This design was run with modified .lib files in place of the original ASAP7 PDK's. Gate delays, capacitances and power were changed (see the excerpt below), so these are not the results of the original ASAP7. The PDK's .lef, .gds and wire RC files are unchanged.

<file path="config.mk">
export PLATFORM = asap7
export DESIGN_NAME = mulcheck_flat
export DESIGN_NICKNAME = d
export VERILOG_FILES = /design/src/rtl/mulcheck_if.sv /design/src/rtl/mulcheck.sv /design/src/flat_wrapper.sv
export SDC_FILE = /design/constraint.sdc
export NUM_CORES = 1
export LEC_CHECK = 0
export BUFFER_PORTS_ARGS = -buffer_cell BUFx2_ASAP7_75t_R
export CAP_MARGIN = 40
export CORE_MARGIN = 1.5
export CORE_UTILIZATION = 62
export CORNER = TC
export CTS_CLUSTER_SIZE = 20
export DETAILED_ROUTE_END_ITERATION = 8
export GPL_TIMING_DRIVEN = 0
export PLACE_DENSITY = 0.9
export SLEW_MARGIN = 10
export SYNTH_ARGS = -nofsm -noshare
export SYNTH_HDL_FRONTEND = slang
export SYNTH_SLANG_ARGS = --single-unit
export TC_NLDM_LIB_FILES = /design/modified/asap7sc7p5t_AO_RVT_TT_nldm_211120.lib /design/modified/asap7sc7p5t_INVBUF_RVT_TT_nldm_220122.lib /design/modified/asap7sc7p5t_OA_RVT_TT_nldm_211120.lib /design/modified/asap7sc7p5t_SIMPLE_RVT_TT_nldm_211120.lib /design/modified/asap7sc7p5t_SEQ_RVT_TT_nldm_220123.lib
export TNS_END_PERCENT = 5
</file>
<file path="constraint.sdc">
# times in ps, capacitances in fF
create_clock -name clk -period 1190 [get_ports clk]
set_input_delay 59.5 -clock clk [delete_from_list [all_inputs] [get_ports clk]]
set_output_delay 59.5 -clock clk [all_outputs]
set_load 1 [all_outputs]
</file>
<file path="src/rtl/mulcheck_if.sv">
// mulcheck_if: byte-serial link between the multiply self-test initiator
// and the UART transmit/receive endpoints.
//   m_stb/m_dat/m_rdy : operand bytes flowing toward transmit
//   s_stb/s_dat/s_rdy : product bytes arriving from receive
// master = the initiator (mulcheck), slave = the link endpoint side.
interface mulcheck_if;
    logic       m_stb;
    logic [7:0] m_dat;
    logic       m_rdy;
    logic       s_stb;
    logic [7:0] s_dat;
    logic       s_rdy;

    modport master (
        output m_stb, m_dat, s_rdy,
        input  m_rdy, s_stb, s_dat
    );

    modport slave (
        input  m_stb, m_dat, s_rdy,
        output m_rdy, s_stb, s_dat
    );
endinterface

</file>
<file path="src/rtl/mulcheck.sv">
// mulcheck: self-test initiator for the byte-serial multiply link.
// Walks idx from 0 to COUNT-1, sends a=idx[7:0] then b=idx[15:8], waits
// for the 16-bit product (low byte first), and counts mismatches against
// the locally computed a*b.
// Ports:
//   clk, rst  : clock, asynchronous active-high reset
//   link      : mulcheck_if.master (operand out, result in)
//   go        : start-run pulse, honoured only in IDLE or DONE
//   busy      : run in progress
//   done      : run finished, held until the next go
//   tmo       : run aborted because a result byte never arrived
//   err_cnt   : saturating mismatch count
//   fail_idx  : index of the first mismatch (valid when err_cnt != 0)
module mulcheck #(
    parameter int COUNT   = 65536,
    parameter int TIMEOUT = 12000000
) (
    input  logic               clk,
    input  logic               rst,
    mulcheck_if.master         link,
    input  logic               go,
    output logic               busy,
    output logic               done,
    output logic               tmo,
    output logic [15:0]        err_cnt,
    output logic [15:0]        fail_idx
);

    typedef enum logic [2:0] {
        IDLE,
        SEND_A,
        SEND_B,
        RECV_LO,
        RECV_HI,
        CHECK,
        DONE
    } state_t;

    localparam logic [16:0] LAST_IDX = 17'(COUNT - 1);
    localparam logic [31:0] TMO_LAST = 32'(TIMEOUT - 1);

    state_t      state;
    logic [16:0] idx;
    logic [7:0]  lo_byte;
    logic [7:0]  hi_byte;
    logic [31:0] tmo_cnt;

    logic        m_xfer;
    logic        s_xfer;
    logic        tmo_hit;
    logic [16:0] idx_next;
    logic [15:0] expected;

    assign m_xfer   = link.m_stb & link.m_rdy;
    assign s_xfer   = link.s_stb & link.s_rdy;
    assign idx_next = idx + 17'd1;
    assign expected = {8'h00, idx[7:0]} * {8'h00, idx[15:8]};
    // A byte arriving in the expiry cycle takes priority over the timeout.
    assign tmo_hit  = (TIMEOUT != 0) && (tmo_cnt == TMO_LAST) && !s_xfer;

    // Single state machine; every output is a register updated here so the
    // link sees glitch-free, edge-aligned handshakes.
    always_ff @(posedge clk or posedge rst) begin
        if (rst) begin
            state       <= IDLE;
            idx         <= '0;
            lo_byte     <= '0;
            hi_byte     <= '0;
            tmo_cnt     <= '0;
            link.m_stb  <= 1'b0;
            link.m_dat  <= '0;
            link.s_rdy  <= 1'b0;
            busy        <= 1'b0;
            done        <= 1'b0;
            tmo         <= 1'b0;
            err_cnt     <= '0;
            fail_idx    <= '0;
        end else begin
            case (state)
                IDLE, DONE: begin
                    if (go) begin
                        state      <= SEND_A;
                        idx        <= '0;
                        err_cnt    <= '0;
                        fail_idx   <= '0;
                        tmo        <= 1'b0;
                        done       <= 1'b0;
                        busy       <= 1'b1;
                        link.m_stb <= 1'b1;
                        link.m_dat <= 8'h00;
                    end
                end
                SEND_A: begin
                    if (m_xfer) begin
                        state      <= SEND_B;
                        link.m_dat <= idx[15:8];
                    end
                end
                SEND_B: begin
                    if (m_xfer) begin
                        state      <= RECV_LO;
                        link.m_stb <= 1'b0;
                        link.s_rdy <= 1'b1;
                        tmo_cnt    <= '0;
                    end
                end
                RECV_LO: begin
                    if (s_xfer) begin
                        state   <= RECV_HI;
                        lo_byte <= link.s_dat;
                        tmo_cnt <= '0;
                    end else if (tmo_hit) begin
                        state      <= DONE;
                        link.s_rdy <= 1'b0;
                        busy       <= 1'b0;
                        done       <= 1'b1;
                        tmo        <= 1'b1;
                    end else begin
                        tmo_cnt <= tmo_cnt + 32'd1;
                    end
                end
                RECV_HI: begin
                    if (s_xfer) begin
                        state      <= CHECK;
                        hi_byte    <= link.s_dat;
                        link.s_rdy <= 1'b0;
                    end else if (tmo_hit) begin
                        state      <= DONE;
                        link.s_rdy <= 1'b0;
                        busy       <= 1'b0;
                        done       <= 1'b1;
                        tmo        <= 1'b1;
                    end else begin
                        tmo_cnt <= tmo_cnt + 32'd1;
                    end
                end
                CHECK: begin
                    if ({hi_byte, lo_byte} != expected) begin
                        if (err_cnt != 16'hFFFF) begin
                            err_cnt <= err_cnt + 16'd1;
                        end
                        if (err_cnt == 16'h0000) begin
                            fail_idx <= idx[15:0];
                        end
                    end
                    if (idx == LAST_IDX) begin
                        state <= DONE;
                        busy  <= 1'b0;
                        done  <= 1'b1;
                    end else begin
                        state      <= SEND_A;
                        idx        <= idx_next;
                        link.m_stb <= 1'b1;
                        link.m_dat <= idx_next[7:0];
                    end
                end
                default: begin
                    state <= IDLE;
                end
            endcase
        end
    end

endmodule

</file>
<file path="src/flat_wrapper.sv">
// flat-port wrapper written by rule: the top's interface ports become plain ports
module mulcheck_flat 
#(
    parameter int COUNT   = 65536,
    parameter int TIMEOUT = 12000000
)
  (clk, rst, go, busy, done, tmo, err_cnt, fail_idx, link_m_stb, link_m_dat, link_s_rdy, link_m_rdy, link_s_stb, link_s_dat);
  mulcheck_if link_i ();
  input  logic clk;
  input  logic rst;
  input  logic go;
  output logic busy;
  output logic done;
  output logic tmo;
  output logic [15:0] err_cnt;
  output logic [15:0] fail_idx;
  output wire logic [$bits(link_i.m_stb)-1:0] link_m_stb;
  output wire logic [$bits(link_i.m_dat)-1:0] link_m_dat;
  output wire logic [$bits(link_i.s_rdy)-1:0] link_s_rdy;
  input wire logic [$bits(link_i.m_rdy)-1:0] link_m_rdy;
  input wire logic [$bits(link_i.s_stb)-1:0] link_s_stb;
  input wire logic [$bits(link_i.s_dat)-1:0] link_s_dat;
  assign link_m_stb = link_i.m_stb;
  assign link_m_dat = link_i.m_dat;
  assign link_s_rdy = link_i.s_rdy;
  assign link_i.m_rdy = link_m_rdy;
  assign link_i.s_stb = link_s_stb;
  assign link_i.s_dat = link_s_dat;
  mulcheck #(.COUNT(COUNT), .TIMEOUT(TIMEOUT)) u_core (.clk(clk), .rst(rst), .link(link_i), .go(go), .busy(busy), .done(done), .tmo(tmo), .err_cnt(err_cnt), .fail_idx(fail_idx));
endmodule
</file>
<file path="asap7_excerpts/config.mk">
# From asap7/config.mk (excerpt)
# A value set with ?= is a default, which the design's own settings replace.
export DONT_USE_CELLS          = *x1p*_ASAP7* *xp*_ASAP7*
export DONT_USE_CELLS          += SDF* ICG*
export MIN_ROUTING_LAYER       ?= M2
export MIN_CLK_ROUTING_LAYER   ?= M4
export MAX_ROUTING_LAYER       ?= M7
</file>
<file path="asap7_excerpts/tech.lef">
# From asap7/lef/asap7_tech_1x_201209.lef (excerpt)
LAYER M2
  TYPE ROUTING ;
  DIRECTION HORIZONTAL ;
  WIDTH 0.018 ;
  PITCH 0.045 0.036 ;
END M2
LAYER M3
  TYPE ROUTING ;
  DIRECTION VERTICAL ;
  PITCH 0.036 ;
  WIDTH 0.018 ;
END M3
LAYER M4
  TYPE ROUTING ;
  DIRECTION HORIZONTAL ;
  PITCH 0.048 ;
  WIDTH 0.024 ;
END M4
LAYER M5
  TYPE ROUTING ;
  DIRECTION VERTICAL ;
  PITCH 0.048 ;
  WIDTH 0.024 ;
END M5
LAYER M6
  TYPE ROUTING ;
  DIRECTION HORIZONTAL ;
  PITCH 0.064 ;
  WIDTH 0.032 ;
END M6
LAYER M7
  TYPE ROUTING ;
  DIRECTION VERTICAL ;
  PITCH 0.064 ;
  WIDTH 0.032 ;
  TYPE ROUTING ;
  DIRECTION VERTICAL ;
END M7
# From asap7/lef/asap7sc7p5t_28_R_1x_220121a.lef (excerpt)
SITE asap7sc7p5t
  CLASS CORE ;
  SIZE 0.054 BY 0.270 ;
END asap7sc7p5t
</file>
<file path="asap7_excerpts/setRC.tcl">
# From asap7/setRC.tcl (excerpt)
# kohm/um and fF/um, for estimates until the routed wires are extracted.
set_layer_rc -layer M2 -resistance 4.62311E-02 -capacitance 1.84542E-01
set_layer_rc -layer M3 -resistance 3.63251E-02 -capacitance 1.53955E-01
set_layer_rc -layer M4 -resistance 2.03083E-02 -capacitance 1.89434E-01
set_layer_rc -layer M5 -resistance 1.93005E-02 -capacitance 1.71593E-01
set_layer_rc -layer M6 -resistance 1.18619E-02 -capacitance 1.76146E-01
set_layer_rc -layer M7 -resistance 1.25311E-02 -capacitance 1.47030E-01
set_wire_rc -signal -resistance 3.23151E-02 -capacitance 1.73323E-01
set_wire_rc -clock -resistance 5.13971E-02 -capacitance 1.44549E-01
</file>
<file path="asap7_excerpts/modified/cells.lib">
/* Modified .lib (not the original ASAP7 values) */
/* Excerpt of the modified library that the flow read. Cells: for some kinds of gate, the type with
   the most instances after synthesis. Some cells of the worst setup path after layout are included.
   Delay tables are given for some arcs of that path, cut to the rows and columns near its slews and
   loads. Where several tables fit an arc's edges, the slowest sets its delay; tables that set no
   delay on this path are left out. Further tables are examples, with their first few index points
   only. All files have the units and conditions of the first. Everything else is left out. */
/* /design/modified/asap7sc7p5t_AO_RVT_TT_nldm_211120.lib (modified) */
library (asap7sc7p5t_AO_RVT_TT_nldm_211120) {
  delay_model : table_lookup;
  capacitive_load_unit (1,ff);
  leakage_power_unit : "1pW";
  time_unit : "1ps";
  voltage_unit : "1V";
  nom_voltage : 0.7;
  lu_table_template (delay_template_7x7_x1) {
    variable_1 : input_net_transition;
    variable_2 : total_output_net_capacitance;
  }
  cell (AO21x1_ASAP7_75t_R) {
    area : 0.08748;
    leakage_power () {
      value : 93.4264;
    }
    pin (Y) {
      direction : output;
      function : "(A1 * A2) + (B)";
      timing () {
        related_pin : "A1";
        timing_sense : positive_unate;
        timing_type : combinational;
        cell_rise (delay_template_7x7_x1) {
          index_1 ("5, 10");
          index_2 ("0.72, 1.44");
          values ( \
            "13.7994, 16.5078", \
            "14.7163, 17.4234" \
          );
        }
      }
    }
    pin (A1) {
      direction : input;
      capacitance : 0.589387;
      rise_capacitance : 0.589387;
      fall_capacitance : 0.580328;
    }
    pin (A2) {
      direction : input;
      capacitance : 0.604221;
      rise_capacitance : 0.604221;
      fall_capacitance : 0.603787;
    }
    pin (B) {
      direction : input;
      capacitance : 0.604981;
      rise_capacitance : 0.598381;
      fall_capacitance : 0.604981;
    }
  }
}
/* /design/modified/asap7sc7p5t_INVBUF_RVT_TT_nldm_220122.lib (modified) */
library (asap7sc7p5t_INVBUF_RVT_TT_nldm_211120) {
  lu_table_template (delay_template_7x7_x1) {
    variable_1 : input_net_transition;
    variable_2 : total_output_net_capacitance;
  }
  cell (BUFx12f_ASAP7_75t_R) {
    area : 0.26244;
    pin (Y) {
      direction : output;
      function : "A";
      timing () {
        related_pin : "A";
        timing_sense : positive_unate;
        timing_type : combinational;
        cell_fall (delay_template_7x7_x1) {
          index_1 ("40, 80, 160");
          index_2 ("5.76, 11.52, 23.04");
          values ( \
            "27.5888, 30.0249, 34.0631", \
            "35.7581, 38.3931, 42.6129", \
            "46.9161, 49.8208, 54.4359" \
          );
        }
      }
    }
    pin (A) {
      direction : input;
      capacitance : 2.53031;
      rise_capacitance : 2.53031;
      fall_capacitance : 2.52872;
    }
  }
  cell (BUFx2_ASAP7_75t_R) {
    area : 0.0729;
    leakage_power () {
      value : 136.426;
    }
    pin (Y) {
      direction : output;
      function : "A";
    }
    pin (A) {
      direction : input;
      capacitance : 0.577021;
      rise_capacitance : 0.577021;
      fall_capacitance : 0.576968;
    }
  }
  cell (INVx1_ASAP7_75t_R) {
    area : 0.04374;
    leakage_power () {
      value : 34.2764;
    }
    pin (Y) {
      direction : output;
      function : "!A";
      timing () {
        related_pin : "A";
        timing_sense : negative_unate;
        timing_type : combinational;
        cell_fall (delay_template_7x7_x1) {
          index_1 ("40, 80, 160");
          index_2 ("0.72, 1.44, 2.88, 5.76");
          values ( \
            "10.2171, 13.7234, 18.9291, 26.9877", \
            "13.3653, 18.2628, 25.5614, 36.2997", \
            "17.3392, 24.054, 34.1614, 49.0708" \
          );
        }
      }
    }
    pin (A) {
      direction : input;
      capacitance : 0.545537;
      rise_capacitance : 0.545537;
      fall_capacitance : 0.545289;
    }
  }
}
/* /design/modified/asap7sc7p5t_OA_RVT_TT_nldm_211120.lib (modified) */
library (asap7sc7p5t_OA_RVT_TT_nldm_211120) {
  lu_table_template (delay_template_7x7_x1) {
    variable_1 : input_net_transition;
    variable_2 : total_output_net_capacitance;
  }
  cell (OA21x2_ASAP7_75t_R) {
    area : 0.10206;
    leakage_power () {
      value : 149.37;
    }
    pin (Y) {
      direction : output;
      function : "(A1 * B) + (A2 * B)";
    }
    pin (A1) {
      direction : input;
      capacitance : 0.676714;
      rise_capacitance : 0.667517;
      fall_capacitance : 0.676714;
    }
    pin (A2) {
      direction : input;
      capacitance : 0.713567;
      rise_capacitance : 0.712387;
      fall_capacitance : 0.713567;
    }
    pin (B) {
      direction : input;
      capacitance : 0.698638;
      rise_capacitance : 0.698638;
      fall_capacitance : 0.689435;
    }
  }
  cell (OAI22x1_ASAP7_75t_R) {
    area : 0.1458;
    pin (Y) {
      direction : output;
      function : "(!A1 * !A2) + (!B1 * !B2)";
      timing () {
        related_pin : "A2";
        timing_sense : negative_unate;
        timing_type : combinational;
        when : "(!A1 * B1 * !B2)";
        cell_rise (delay_template_7x7_x1) {
          index_1 ("5, 10, 20");
          index_2 ("0.72, 1.44");
          values ( \
            "14.1123, 18.265", \
            "16.1058, 20.282", \
            "20.2639, 24.6144" \
          );
        }
      }
    }
    pin (A1) {
      direction : input;
      capacitance : 1.30573;
      rise_capacitance : 1.28615;
      fall_capacitance : 1.30573;
    }
    pin (A2) {
      direction : input;
      capacitance : 1.474;
      rise_capacitance : 1.474;
      fall_capacitance : 1.47167;
    }
    pin (B1) {
      direction : input;
      capacitance : 1.19407;
      rise_capacitance : 1.19202;
      fall_capacitance : 1.19407;
    }
    pin (B2) {
      direction : input;
      capacitance : 1.36858;
      rise_capacitance : 1.36858;
      fall_capacitance : 1.34969;
    }
  }
}
/* /design/modified/asap7sc7p5t_SIMPLE_RVT_TT_nldm_211120.lib (modified) */
library (asap7sc7p5t_SIMPLE_RVT_TT_nldm_211120) {
  lu_table_template (delay_template_7x7_x1) {
    variable_1 : input_net_transition;
    variable_2 : total_output_net_capacitance;
  }
  power_lut_template (power_template_7x7_x1) {
    variable_1 : input_transition_time;
    variable_2 : total_output_net_capacitance;
  }
  cell (AND3x1_ASAP7_75t_R) {
    area : 0.08748;
    leakage_power () {
      value : 58.4408;
    }
    pin (Y) {
      direction : output;
      function : "(A * B * C)";
    }
    pin (A) {
      direction : input;
      capacitance : 0.713604;
      rise_capacitance : 0.712813;
      fall_capacitance : 0.713604;
    }
    pin (B) {
      direction : input;
      capacitance : 0.669148;
      rise_capacitance : 0.669148;
      fall_capacitance : 0.654732;
    }
    pin (C) {
      direction : input;
      capacitance : 0.668271;
      rise_capacitance : 0.668271;
      fall_capacitance : 0.652525;
    }
  }
  cell (AND4x1_ASAP7_75t_R) {
    area : 0.10206;
    pin (Y) {
      direction : output;
      function : "(A * B * C * D)";
      timing () {
        related_pin : "A";
        timing_sense : positive_unate;
        timing_type : combinational;
        cell_rise (delay_template_7x7_x1) {
          index_1 ("20, 40");
          index_2 ("0.72, 1.44");
          values ( \
            "30.4712, 34.6457", \
            "35.699, 39.9369" \
          );
        }
      }
    }
    pin (A) {
      direction : input;
      capacitance : 0.71949;
      rise_capacitance : 0.71809;
      fall_capacitance : 0.71949;
    }
    pin (B) {
      direction : input;
      capacitance : 0.66855;
      rise_capacitance : 0.66855;
      fall_capacitance : 0.654814;
    }
    pin (C) {
      direction : input;
      capacitance : 0.664658;
      rise_capacitance : 0.664658;
      fall_capacitance : 0.648669;
    }
    pin (D) {
      direction : input;
      capacitance : 0.687013;
      rise_capacitance : 0.687013;
      fall_capacitance : 0.67131;
    }
  }
  cell (FAx1_ASAP7_75t_R) {
    area : 0.20412;
    leakage_power () {
      value : 182.483;
    }
    pin (CON) {
      direction : output;
      function : "(!A * !B) + (!A * !CI) + (!B * !CI)";
      timing () {
        related_pin : "B";
        timing_sense : negative_unate;
        timing_type : combinational;
        when : "(!A * CI)";
        cell_rise (delay_template_7x7_x1) {
          index_1 ("20, 40, 80, 160, 320");
          index_2 ("1.44, 2.88");
          values ( \
            "45.9661, 62.8787", \
            "55.3356, 72.2505", \
            "72.2031, 92.011", \
            "95.0207, 121.416", \
            "126.036, 161.286" \
          );
        }
      }
    }
    pin (SN) {
      direction : output;
      function : "(A * B * !CI) + (A * !B * CI) + (!A * B * CI) + (!A * !B * !CI)";
    }
    pin (A) {
      direction : input;
      capacitance : 1.97312;
      rise_capacitance : 1.96915;
      fall_capacitance : 1.97312;
    }
    pin (B) {
      direction : input;
      capacitance : 2.15645;
      rise_capacitance : 2.15553;
      fall_capacitance : 2.15645;
    }
    pin (CI) {
      direction : input;
      capacitance : 1.61402;
      rise_capacitance : 1.61168;
      fall_capacitance : 1.61402;
    }
  }
  cell (NAND2x1_ASAP7_75t_R) {
    area : 0.08748;
    leakage_power () {
      value : 92.1479;
    }
    pin (Y) {
      direction : output;
      function : "(!A) + (!B)";
      timing () {
        related_pin : "A";
        timing_sense : negative_unate;
        timing_type : combinational;
        cell_rise (delay_template_7x7_x1) {
          index_1 ("5, 10");
          index_2 ("0.72, 1.44");
          values ( \
            "14.6317, 18.8112", \
            "17.0504, 21.3671" \
          );
        }
      }
    }
    pin (A) {
      direction : input;
      capacitance : 1.13871;
      rise_capacitance : 1.13871;
      fall_capacitance : 1.09707;
    }
    pin (B) {
      direction : input;
      capacitance : 1.13888;
      rise_capacitance : 1.13717;
      fall_capacitance : 1.13888;
    }
  }
  cell (NOR2x1_ASAP7_75t_R) {
    area : 0.08748;
    leakage_power () {
      value : 83.7041;
    }
    pin (Y) {
      direction : output;
      function : "(!A * !B)";
      timing () {
        related_pin : "A";
        timing_sense : negative_unate;
        timing_type : combinational;
        cell_fall (delay_template_7x7_x1) {
          index_1 ("40, 80");
          index_2 ("0.72, 1.44, 2.88");
          values ( \
            "14.8495, 18.0317, 23.0133", \
            "20.0788, 24.115, 30.9947" \
          );
        }
      }
      internal_power () {
        related_pin : "B";
        rise_power (power_template_7x7_x1) {
          index_1 ("5, 10, 20");
          index_2 ("0.72, 1.44, 2.88");
          values ( \
            "0.260012, 0.265108, 0.26877", \
            "0.251769, 0.25961, 0.261785", \
            "0.246109, 0.250287, 0.254929" \
          );
        }
      }
    }
    pin (A) {
      direction : input;
      capacitance : 0.991346;
      rise_capacitance : 0.954106;
      fall_capacitance : 0.991346;
    }
    pin (B) {
      direction : input;
      capacitance : 1.00701;
      rise_capacitance : 1.00701;
      fall_capacitance : 1.00456;
    }
  }
  cell (OR3x1_ASAP7_75t_R) {
    area : 0.08748;
    leakage_power () {
      value : 64.2112;
    }
    pin (Y) {
      direction : output;
      function : "(A) + (B) + (C)";
      timing () {
        related_pin : "B";
        timing_sense : positive_unate;
        timing_type : combinational;
        cell_fall (delay_template_7x7_x1) {
          index_1 ("10, 20, 40, 80");
          index_2 ("0.72, 1.44, 2.88");
          values ( \
            "28.8563, 32.4778, 38.4749", \
            "31.2758, 34.8987, 40.8925", \
            "35.8009, 39.468, 45.5109", \
            "42.613, 46.4673, 52.7226" \
          );
        }
      }
    }
    pin (A) {
      direction : input;
      capacitance : 0.721641;
      rise_capacitance : 0.721641;
      fall_capacitance : 0.719083;
    }
    pin (B) {
      direction : input;
      capacitance : 0.674736;
      rise_capacitance : 0.660926;
      fall_capacitance : 0.674736;
    }
    pin (C) {
      direction : input;
      capacitance : 0.675085;
      rise_capacitance : 0.659987;
      fall_capacitance : 0.675085;
    }
  }
  cell (TIEHIx1_ASAP7_75t_R) {
    area : 0.04374;
    leakage_power () {
      value : 0.771613;
    }
    pin (H) {
      direction : output;
      function : "1";
    }
  }
  cell (XNOR2x2_ASAP7_75t_R) {
    area : 0.16038;
    leakage_power () {
      value : 141.922;
    }
    pin (Y) {
      direction : output;
      function : "(A * B) + (!A * !B)";
      internal_power () {
        related_pin : "B";
        when : "!A";
        rise_power (power_template_7x7_x1) {
          index_1 ("5, 10, 20");
          index_2 ("1.44, 2.88");
          values ( \
            "0.391753, 0.398023", \
            "0.388586, 0.394596", \
            "0.383922, 0.389932" \
          );
        }
      }
    }
    pin (A) {
      direction : input;
      capacitance : 1.12828;
      rise_capacitance : 1.12334;
      fall_capacitance : 1.12828;
    }
    pin (B) {
      direction : input;
      capacitance : 1.0908;
      rise_capacitance : 1.0908;
      fall_capacitance : 0.969493;
    }
  }
  cell (XOR2x2_ASAP7_75t_R) {
    area : 0.16038;
    pin (Y) {
      direction : output;
      function : "(A * !B) + (!A * B)";
      timing () {
        related_pin : "B";
        timing_sense : negative_unate;
        timing_type : combinational;
        when : "A";
        cell_rise (delay_template_7x7_x1) {
          index_1 ("20, 40");
          index_2 ("1.44, 2.88");
          values ( \
            "49.0612, 53.9883", \
            "56.7004, 61.7131" \
          );
        }
      }
    }
    pin (A) {
      direction : input;
      capacitance : 1.06817;
      rise_capacitance : 0.973411;
      fall_capacitance : 1.06817;
    }
    pin (B) {
      direction : input;
      capacitance : 1.12756;
      rise_capacitance : 1.12756;
      fall_capacitance : 1.11863;
    }
  }
}
/* /design/modified/asap7sc7p5t_SEQ_RVT_TT_nldm_220123.lib (modified) */
library (asap7sc7p5t_SEQ_RVT_TT_nldm_220123) {
  lu_table_template (delay_template_7x7) {
    variable_1 : input_net_transition;
    variable_2 : total_output_net_capacitance;
  }
  power_lut_template (passive_power_template_7x1) {
    variable_1 : input_transition_time;
  }
  cell (DFFASRHQNx1_ASAP7_75t_R) {
    area : 0.37908;
    leakage_power () {
      value : 245.272;
    }
    pin (QN) {
      direction : output;
      function : "IQN";
      timing () {
        related_pin : "CLK";
        timing_sense : non_unate;
        timing_type : rising_edge;
        cell_rise (delay_template_7x7) {
          index_1 ("10, 20");
          index_2 ("1.44, 2.88, 5.76");
          values ( \
            "61.6873, 70.7342, 85.6887", \
            "65.2624, 74.2995, 89.2488" \
          );
        }
      }
    }
    pin (CLK) {
      direction : input;
      capacitance : 0.509189;
      rise_capacitance : 0.509189;
      fall_capacitance : 0.507206;
      internal_power () {
        when : "(!D * !RESETN * !SETN * !QN)";
        rise_power (passive_power_template_7x1) {
          index_1 ("5, 10");
          values ( \
            "0.205601, 0.203363" \
          );
        }
      }
    }
    pin (D) {
      direction : input;
      capacitance : 0.617847;
      rise_capacitance : 0.617847;
      fall_capacitance : 0.614631;
    }
    pin (RESETN) {
      direction : input;
      capacitance : 0.813769;
      rise_capacitance : 0.813769;
      fall_capacitance : 0.811056;
    }
    pin (SETN) {
      direction : input;
      capacitance : 1.1874;
      rise_capacitance : 1.18496;
      fall_capacitance : 1.1874;
    }
    ff (IQN,IQNN) {
      clear : "!SETN";
      clocked_on : "CLK";
      next_state : "!D";
      preset : "!RESETN";
    }
  }
}
</file>
(results with the modified .lib)
# After elaboration in Yosys (flattened, before gate mapping)
# Index checks and enable logic that the tools add are counted.
# op_classes
addsub	3
mul	1
n_eq_ne	22
n_mux	46
bitwise_logic	2
n_reduce_logical	24
# ops
operator	n
2-to-1 mux 32 bit	4
case mux 32 bit (3 select lines)	1
2-to-1 mux 16 bit	5
case mux 16 bit (2 select lines)	2
2-to-1 mux 17 bit	2
case mux 17 bit (2 select lines)	1
adder 32 x 1 -> 32 bit, second input constant	1
equality test 32 x 24 -> 1 bit, second input constant	1
2-to-1 mux 8 bit	3
case mux 8 bit (3 select lines)	1
2-to-1 mux 3 bit	7
AND reduction 4 bit	5
case mux 3 bit (6 select lines)	1
adder 17 x 1 -> 17 bit, second input constant	1
equality test 17 x 16 -> 1 bit, second input constant	1
adder 16 x 1 -> 16 bit, second input constant	1
logical NOT 16 bit	1
multiplier 8 x 8 -> 16 bit	1
inequality test 16 bit	1
inequality test 16 bit, second input constant	1
2-to-1 mux 1 bit	14
inequality test 2 x 1 -> 1 bit, second input constant	7
case mux 1 bit (3 select lines)	4
AND reduction 3 bit	4
other kinds (14)	28
# word_totals
reg_bits	113
inputBits	13
output_inout_bits	45
wordCells	111

# Depth between registers and ports, before layout
# logic_depth
word_depth	6
depth_mapped	23
depth_no_buf	19

# Least setup slack after synthesis
# OpenSTA, ideal clock, no wires.
# synth_timing
path_kind	reg2reg
from	register u_core.idx[10]
to	register u_core.fail_idx[0]
setup_ps	27.7
t_arrival_ps	1039.8
required_ps	1162.3
slack_ps	122.5
stages_incl_launch_ff	20
path_buffers	3
period_less_slack_ps	1067.5
path_cell_list	DFFASRHQNx1 -> BUFx2 -> OR2x2 -> FAx1 -> FAx1 -> INVx1 -> FAx1 -> INVx1 -> FAx1 -> OA21x2 -> OA21x2 -> OR3x1 -> MAJx2 -> XOR2x2 -> AND4x1 -> OA211x2 -> BUFx6f -> NOR2x2 -> BUFx12f -> OAI22x1
# synth_via
elab_chain_len	4
# synth_lines
item	line	source
start, declared	mulcheck.sv:43	logic [16:0] idx;
start signal, assigned	mulcheck.sv:152	idx <= idx_next;
multiplier 8 x 8 -> 16 bit	mulcheck.sv:57	assign expected = {8'h00, idx[7:0]} * {8'h00, idx[15:8]};
inequality test 16 bit	mulcheck.sv:138	if ({hi_byte, lo_byte} != expected) begin
inequality test 2 x 1 -> 1 bit (no source line)	n/a	
AND reduction 4 bit (no source line)	n/a	
end signal, assigned	mulcheck.sv:143	fail_idx <= idx[15:0];
end, declared	mulcheck.sv:26	output logic [15:0] fail_idx
# No other way between the ends.
# A chain may end at the register's enable or synchronous reset.

# Final worst setup path
# layout_timing
from	register u_core.idx[10]
to	register u_core.fail_idx[6]
# The elaborated chain is that of the path after synthesis.

# Cells and area after synthesis, for the excerpt's cell types
# synth_cell_usage
cell_type	n	total_area_um2
INVx1	114	4.986
DFFASRHQNx1	113	42.836
NOR2x1	77	6.736
OR3x1	65	5.686
OA21x2	49	5.001
XNOR2x2	44	7.057
NAND2x1	42	3.674
AND3x1	39	3.412
AO21x1	39	3.412
FAx1	31	6.328
BUFx2	31	2.260
XOR2x2	28	4.491
OAI22x1	17	2.479
AND4x1	13	1.327
BUFx12f	1	0.262
TIEHIx1	1	0.044
other types (28)	221	25.034
all cells	925	125.024

# Slew, load and delay along the final worst setup path
# Loads are pin plus wire capacitance. Wire resistance can move a delay away from a plain table lookup.
# layout_launch
path_kind	reg2reg
launch_clk_at_ps	85.8
# layout_arcs
cell_type	pins	edges	input_wire_delay_ps	input_transition_ps	fanout	load_fF	arc_delay_ps
DFFASRHQNx1	CLK->QN	rise->rise	0.0	13.9	6	5.50	85.3
BUFx2	A->Y	rise->rise	0.4	66.8	10	10.73	51.4
NOR2x1	A->Y	rise->fall	1.5	54.1	1	2.19	23.1
FAx1	B->SN	fall->fall	0.1	24.3	2	2.43	110.1
XOR2x2	A->Y	fall->rise	0.3	111.5	1	2.25	72.8
FAx1	B->CON	rise->fall	0.1	23.3	1	0.58	30.4
FAx1	CON->SN	fall->rise	0.0	33.8	1	0.61	28.5
INVx1	A->Y	rise->fall	0.0	48.1	1	2.22	17.6
FAx1	B->CON	fall->rise	0.1	20.5	2	2.52	58.8
FAx1	CON->SN	rise->fall	0.0	93.9	1	2.39	58.5
FAx1	B->CON	fall->rise	0.2	109.8	2	1.94	88.5
INVx1	A->Y	rise->fall	0.1	106.2	1	1.25	18.6
MAJx2	C->Y	fall->fall	0.1	22.3	4	3.93	56.0
OA21x2	A2->Y	fall->fall	0.1	34.9	4	3.16	50.7
OR3x1	B->Y	fall->fall	0.1	24.4	2	2.38	39.7
MAJx2	C->Y	fall->fall	0.2	24.0	1	1.23	47.5
XOR2x2	B->Y	fall->rise	0.1	20.9	2	2.21	52.0
AND4x1	A->Y	rise->rise	0.1	20.9	1	0.79	31.1
OA211x2	B->Y	rise->rise	0.1	15.2	2	3.84	48.9
BUFx6f	A->Y	rise->rise	1.6	35.7	10	11.14	29.1
NOR2x2	B->Y	rise->fall	2.1	23.4	7	12.09	25.0
BUFx12f	A->Y	fall->fall	1.7	47.4	10	15.86	32.5
OAI22x1	A2->Y	fall->rise	1.2	17.5	1	0.92	20.4
# layout_path_end
t_arrival_ps	1173.1
required_ps	1249.8
slack_ps	76.8

(results with the modified .lib)
==> impl_metrics.csv <==
group,metric,value,unit
status,status,"finished, final reports clean",
setup_path,crit_top_cell,"FAx1",
power_and_ir_drop,internal_power,0.2907,mW
timing,period_share,93.55,%
setup_path,cp-end-kind,"flop",
synthesis,synthCells,925,
route,firstDrtPassIters,4,
route,wirelength,2405,microns
clocking,numCtsBuffers,17,
layout,layout-drive-gt1-share,31.39,%
route,ant_nets,0,
floorplan,initial_utilization,62.94,%
timing,drv_slew,0,
power_and_ir_drop,combinationalPowerShare,48.1,%
placed_design,gp_congestion,0.5616,
clocking,ctsResizeCount,0,
timing,finalClockSkew,6.392,ps
global_route,track_usage,9.908,%
layout,num_antenna_cells,0,
clocking,numClockSinks,113,
synthesis,yosys_warnings,1,
synthesis,yosysTopAreaCell,"DFFASRHQNx1",
global_route,grt_pass1_vias,8329,
global_route,grt_max_degree,47,
flow_run,drv_cap,0,
clocking,ctsHtreeMaxLevel,4,
timing,fin_tns_setup,0,ps
synthesis,yosysSeqAreaShare,34.26,%
layout,syn2layout_area_growth,14.62,%
synthesis,netlist_top_cells_area,"DFFASRHQNx1 (34%), XNOR2x2 (5.6%), NOR2x1 (5.4%)",
global_route,grt_overflow,0,
route,initialDrtViolationCount,268,
synthesis,synthFlopType,"DFFASRHQNx1",
route,wl_per_cell,1.947,microns
floorplan,die_area,295.8,sq um
timing,max_freq,898.3,MHz
route,drcViolationCount,0,
power_and_ir_drop,p_leak,98.35,nW
setup_path,crit_chain,"BUFx2, NOR2x1, FAx1, XOR2x2, FAx1, INVx1, FAx1, FAx1, INVx1, MAJx2, OA21x2, OR3x1, MAJx2, XOR2x2, AND4x1, OA211x2, BUFx6f, NOR2x2, BUFx12f, OAI22x1",
setup_path,critPathLaunchType,"flop",
clocking,cts_tree,"done",
clocking,root_buffer,"BUFx4",
setup_path,setup.worst_path.class,"flop to flop",
clocking,clock_latency,87,ps
floorplan,core,198.6,sq um
synthesis,syn-mean-instance-area,0.1352,sq um
placed_design,port_buffers,57,
global_route,grt_pass1_wl,3939,microns
timing,hold_viol,0,
clocking,cts_buffer_depth,2,
floorplan,io_pins,58,
timing,setup_viol,0,
clocking,clkTransAtPathRegs,14,ps
power_and_ir_drop,seqPwrFrac,20.7,%
power_and_ir_drop,switching_share,41.61,%
route,vias_per_cell,7.245,
min_path,hold_class,"primary input to flop",
synthesis,synthArstFlopShare,100.0,%
synthesis,syn_area,125.0,sq um
power_and_ir_drop,ir_drop,1.629,mV
setup_path,cp.arrival,1173,ps
setup_path,crit_fanout,10,
synthesis,synth_top_area_share,34.26,%
power_and_ir_drop,power_frac_clock,31.2,%
power_and_ir_drop,p_sw,0.2072,mW
placed_design,pre_cts_slack,10.85,ps
timing,slew_headroom,41.66,%
timing,layout_setup_ws,76.76,ps
floorplan,die_h,17.20,microns
setup_path,cp_slowest_cell,"FAx1",
setup_path,path_buf_inv,5,
layout,nNetsFinal,1162,
timing,grt_setup_unrepaired,"false",
setup_path,path_delay_family,"adder cells",
setup_path,cpPeakStageDelay,117,ps
synthesis,synth-seq-cells,113,
timing,fin_crit,1113,ps
floorplan,die_w,17.20,microns
synthesis,ys_types,44,
power_and_ir_drop,power_density,3475,nW/um^2
setup_path,cp_data_required_time,1250,ps
route,via_count,8947,
timing,worst_slew_pin_slew,186.7,ps
placed_design,dp_hpwl,1838,microns
floorplan,fp-row-count,52,
-- Yosys cell counts (2+ instances only) --
cell type / n
BUFx3: 14
AND4x1: 13
AND3x1: 39
FAx1: 31
OR2x2: 24
OR4x1: 22
OR5x1: 5
AO32x1: 5
BUFx2: 31
OAI21x1: 33
NOR2x1: 77
AO21x1: 39
XNOR2x1: 7
BUFx4: 2
AND5x1: 7
OAI22x1: 17
INVx1: 114
MAJx2: 11
OA211x2: 16
XNOR2x2: 44
XOR2x2: 28
AOI22x1: 2
BUFx4f: 2
AO221x1: 3
NAND2x1: 42
DFFASRHQNx1: 113
AND2x2: 32
OA21x2: 49
NOR3x1: 2
BUFx6f: 2
AOI211x1: 5
AOI21x1: 18
OR3x1: 65
-- power groups by stage --
stage	clock network [mW]	registers [mW]	logic, mW
2_1_floorplan	0	0.102	0.201
3_3_place_gp	0	0.104	0.234
3_5_place_dp	0	0.105	0.237
4_1_cts	0.156	0.103	0.238
5_1_grt	0.160	0.104	0.249
6_report	0.155	0.103	0.240
-- cell type report --
class / count / area [sq um]
multi-input combinational: 644 / 72.56
fill: 948 / 55.33
sequential: 113 / 42.84
timing repair buffer: 62 / 5.161
inverter: 114 / 5.016
tie: 113 / 4.943
buffer: 53 / 4.593
clock buffer: 19 / 4.243
tap: 104 / 3.033
clock inverter: 13 / 0.9185
-- repair_timing --
item,in CTS,in global routing
hold buffers,1,0
endpoints found under the setup margin,0,19
hold endpoints to repair,45,0
setup buffers,0,2
-- cell usage in the layout (no fill, tap or decap), types with 4 or more instances in the layout --
cell type and instances:
NAND2x1 42, AOI21x1 18, AOI211x1 5, OA21x2 49, NOR2x1 77, OAI21x1 33, DFFASRHQNx1 113, XOR2x2 28
OA211x2 16, BUFx10 16, MAJx2 11, AND5x1 7, XNOR2x1 7, XNOR2x2 44, TIEHIx1 113, AND4x1 13
INVx3 4, BUFx2 89, INVx2 4, INVx1 115, OR5x1 5, AO32x1 5, OR3x1 65, OR2x2 24
FAx1 31, AO21x1 39, OAI22x1 17, OR4x1 22, BUFx3 16, AND3x1 39, AND2x2 32
-- routing by layer --
layer	vias to the layer above	wire length [microns]	global-route usage, %
M2	4951	785	21.93
M1	3294	-	-
M6	0	0	0
M3	637	1283	21.35
M4	65	270	2.092
M5	0	67	2.698
M7	-	0	0
-- cell families after synthesis --
| group | after synthesis | share of synthesized area, % |
|---|---|---|
| XOR/XNOR | 79 | 10.22 |
| adder cells (fa/ha/maj) | 42 | 6.216 |
| buffers and inverters | 167 | 7.662 |
| other | 1 | 0.03499 |
| flip-flops | 113 | 34.26 |
| AND/OR/NAND/NOR | 333 | 24.44 |
| AO/OA/AOI/OAI | 190 | 17.17 |
-- state kept, by name, indices dropped and copies added, names as in the netlist --
register	cells
u_core.done	1
u_core.fail_idx	16
u_core.link.m_dat	8
u_core.err_cnt	16
u_core.busy	1
u_core.state	3
u_core.idx	17
u_core.tmo	1
u_core.hi_byte	8
u_core.tmo_cnt	32
u_core.link.s_rdy	1
u_core.lo_byte	8
u_core.link.m_stb	1
-- final timing paths --
kind                                 startpoint              endpoint  slack, ps  depth (start not counted)
min in group asynchronous                   rst       u_core.state[1]         11                          3
max reg2reg                      u_core.idx[10]    u_core.fail_idx[6]         77                         20
max                              u_core.idx[10]    u_core.fail_idx[6]         77                         20
min reg2reg                u_core.link.m_dat[6]  u_core.link.m_dat[6]         59                          1
max in group asynchronous                   rst    u_core.fail_idx[6]       1044                          5
min                                  link_m_rdy     u_core.link.m_stb          7                          4
-- worst register-to-register path: cells and delay by family, from the launching register on --
family	cells	stage delay (ps)
AND/OR/NAND/NOR	4	123
adder cells (fa/ha/maj)	6	479
XOR/XNOR	2	125
AO/OA/AOI/OAI	3	121
flip-flops	1	85
buffers and inverters	5	153
-- metrics by stage --
step	utilization [%]	hold slack [ps]	instance area (sq um)	std cells	total power, mW
finish	72.14	6.695	143.3	1235	0.4980
global route	72.14	2.660	143.3	1235	0.5139
CTS	72.06	4.549	143.1	1233	0.4977
detailed placement	69.42	59.09	137.9	1200	0.3417
global placement	69.03	58.76	137.1	1198	0.3380
floorplan	-	56.77	129.9	1037	0.3033
Note: power is estimated with default switching activity, not from simulation.
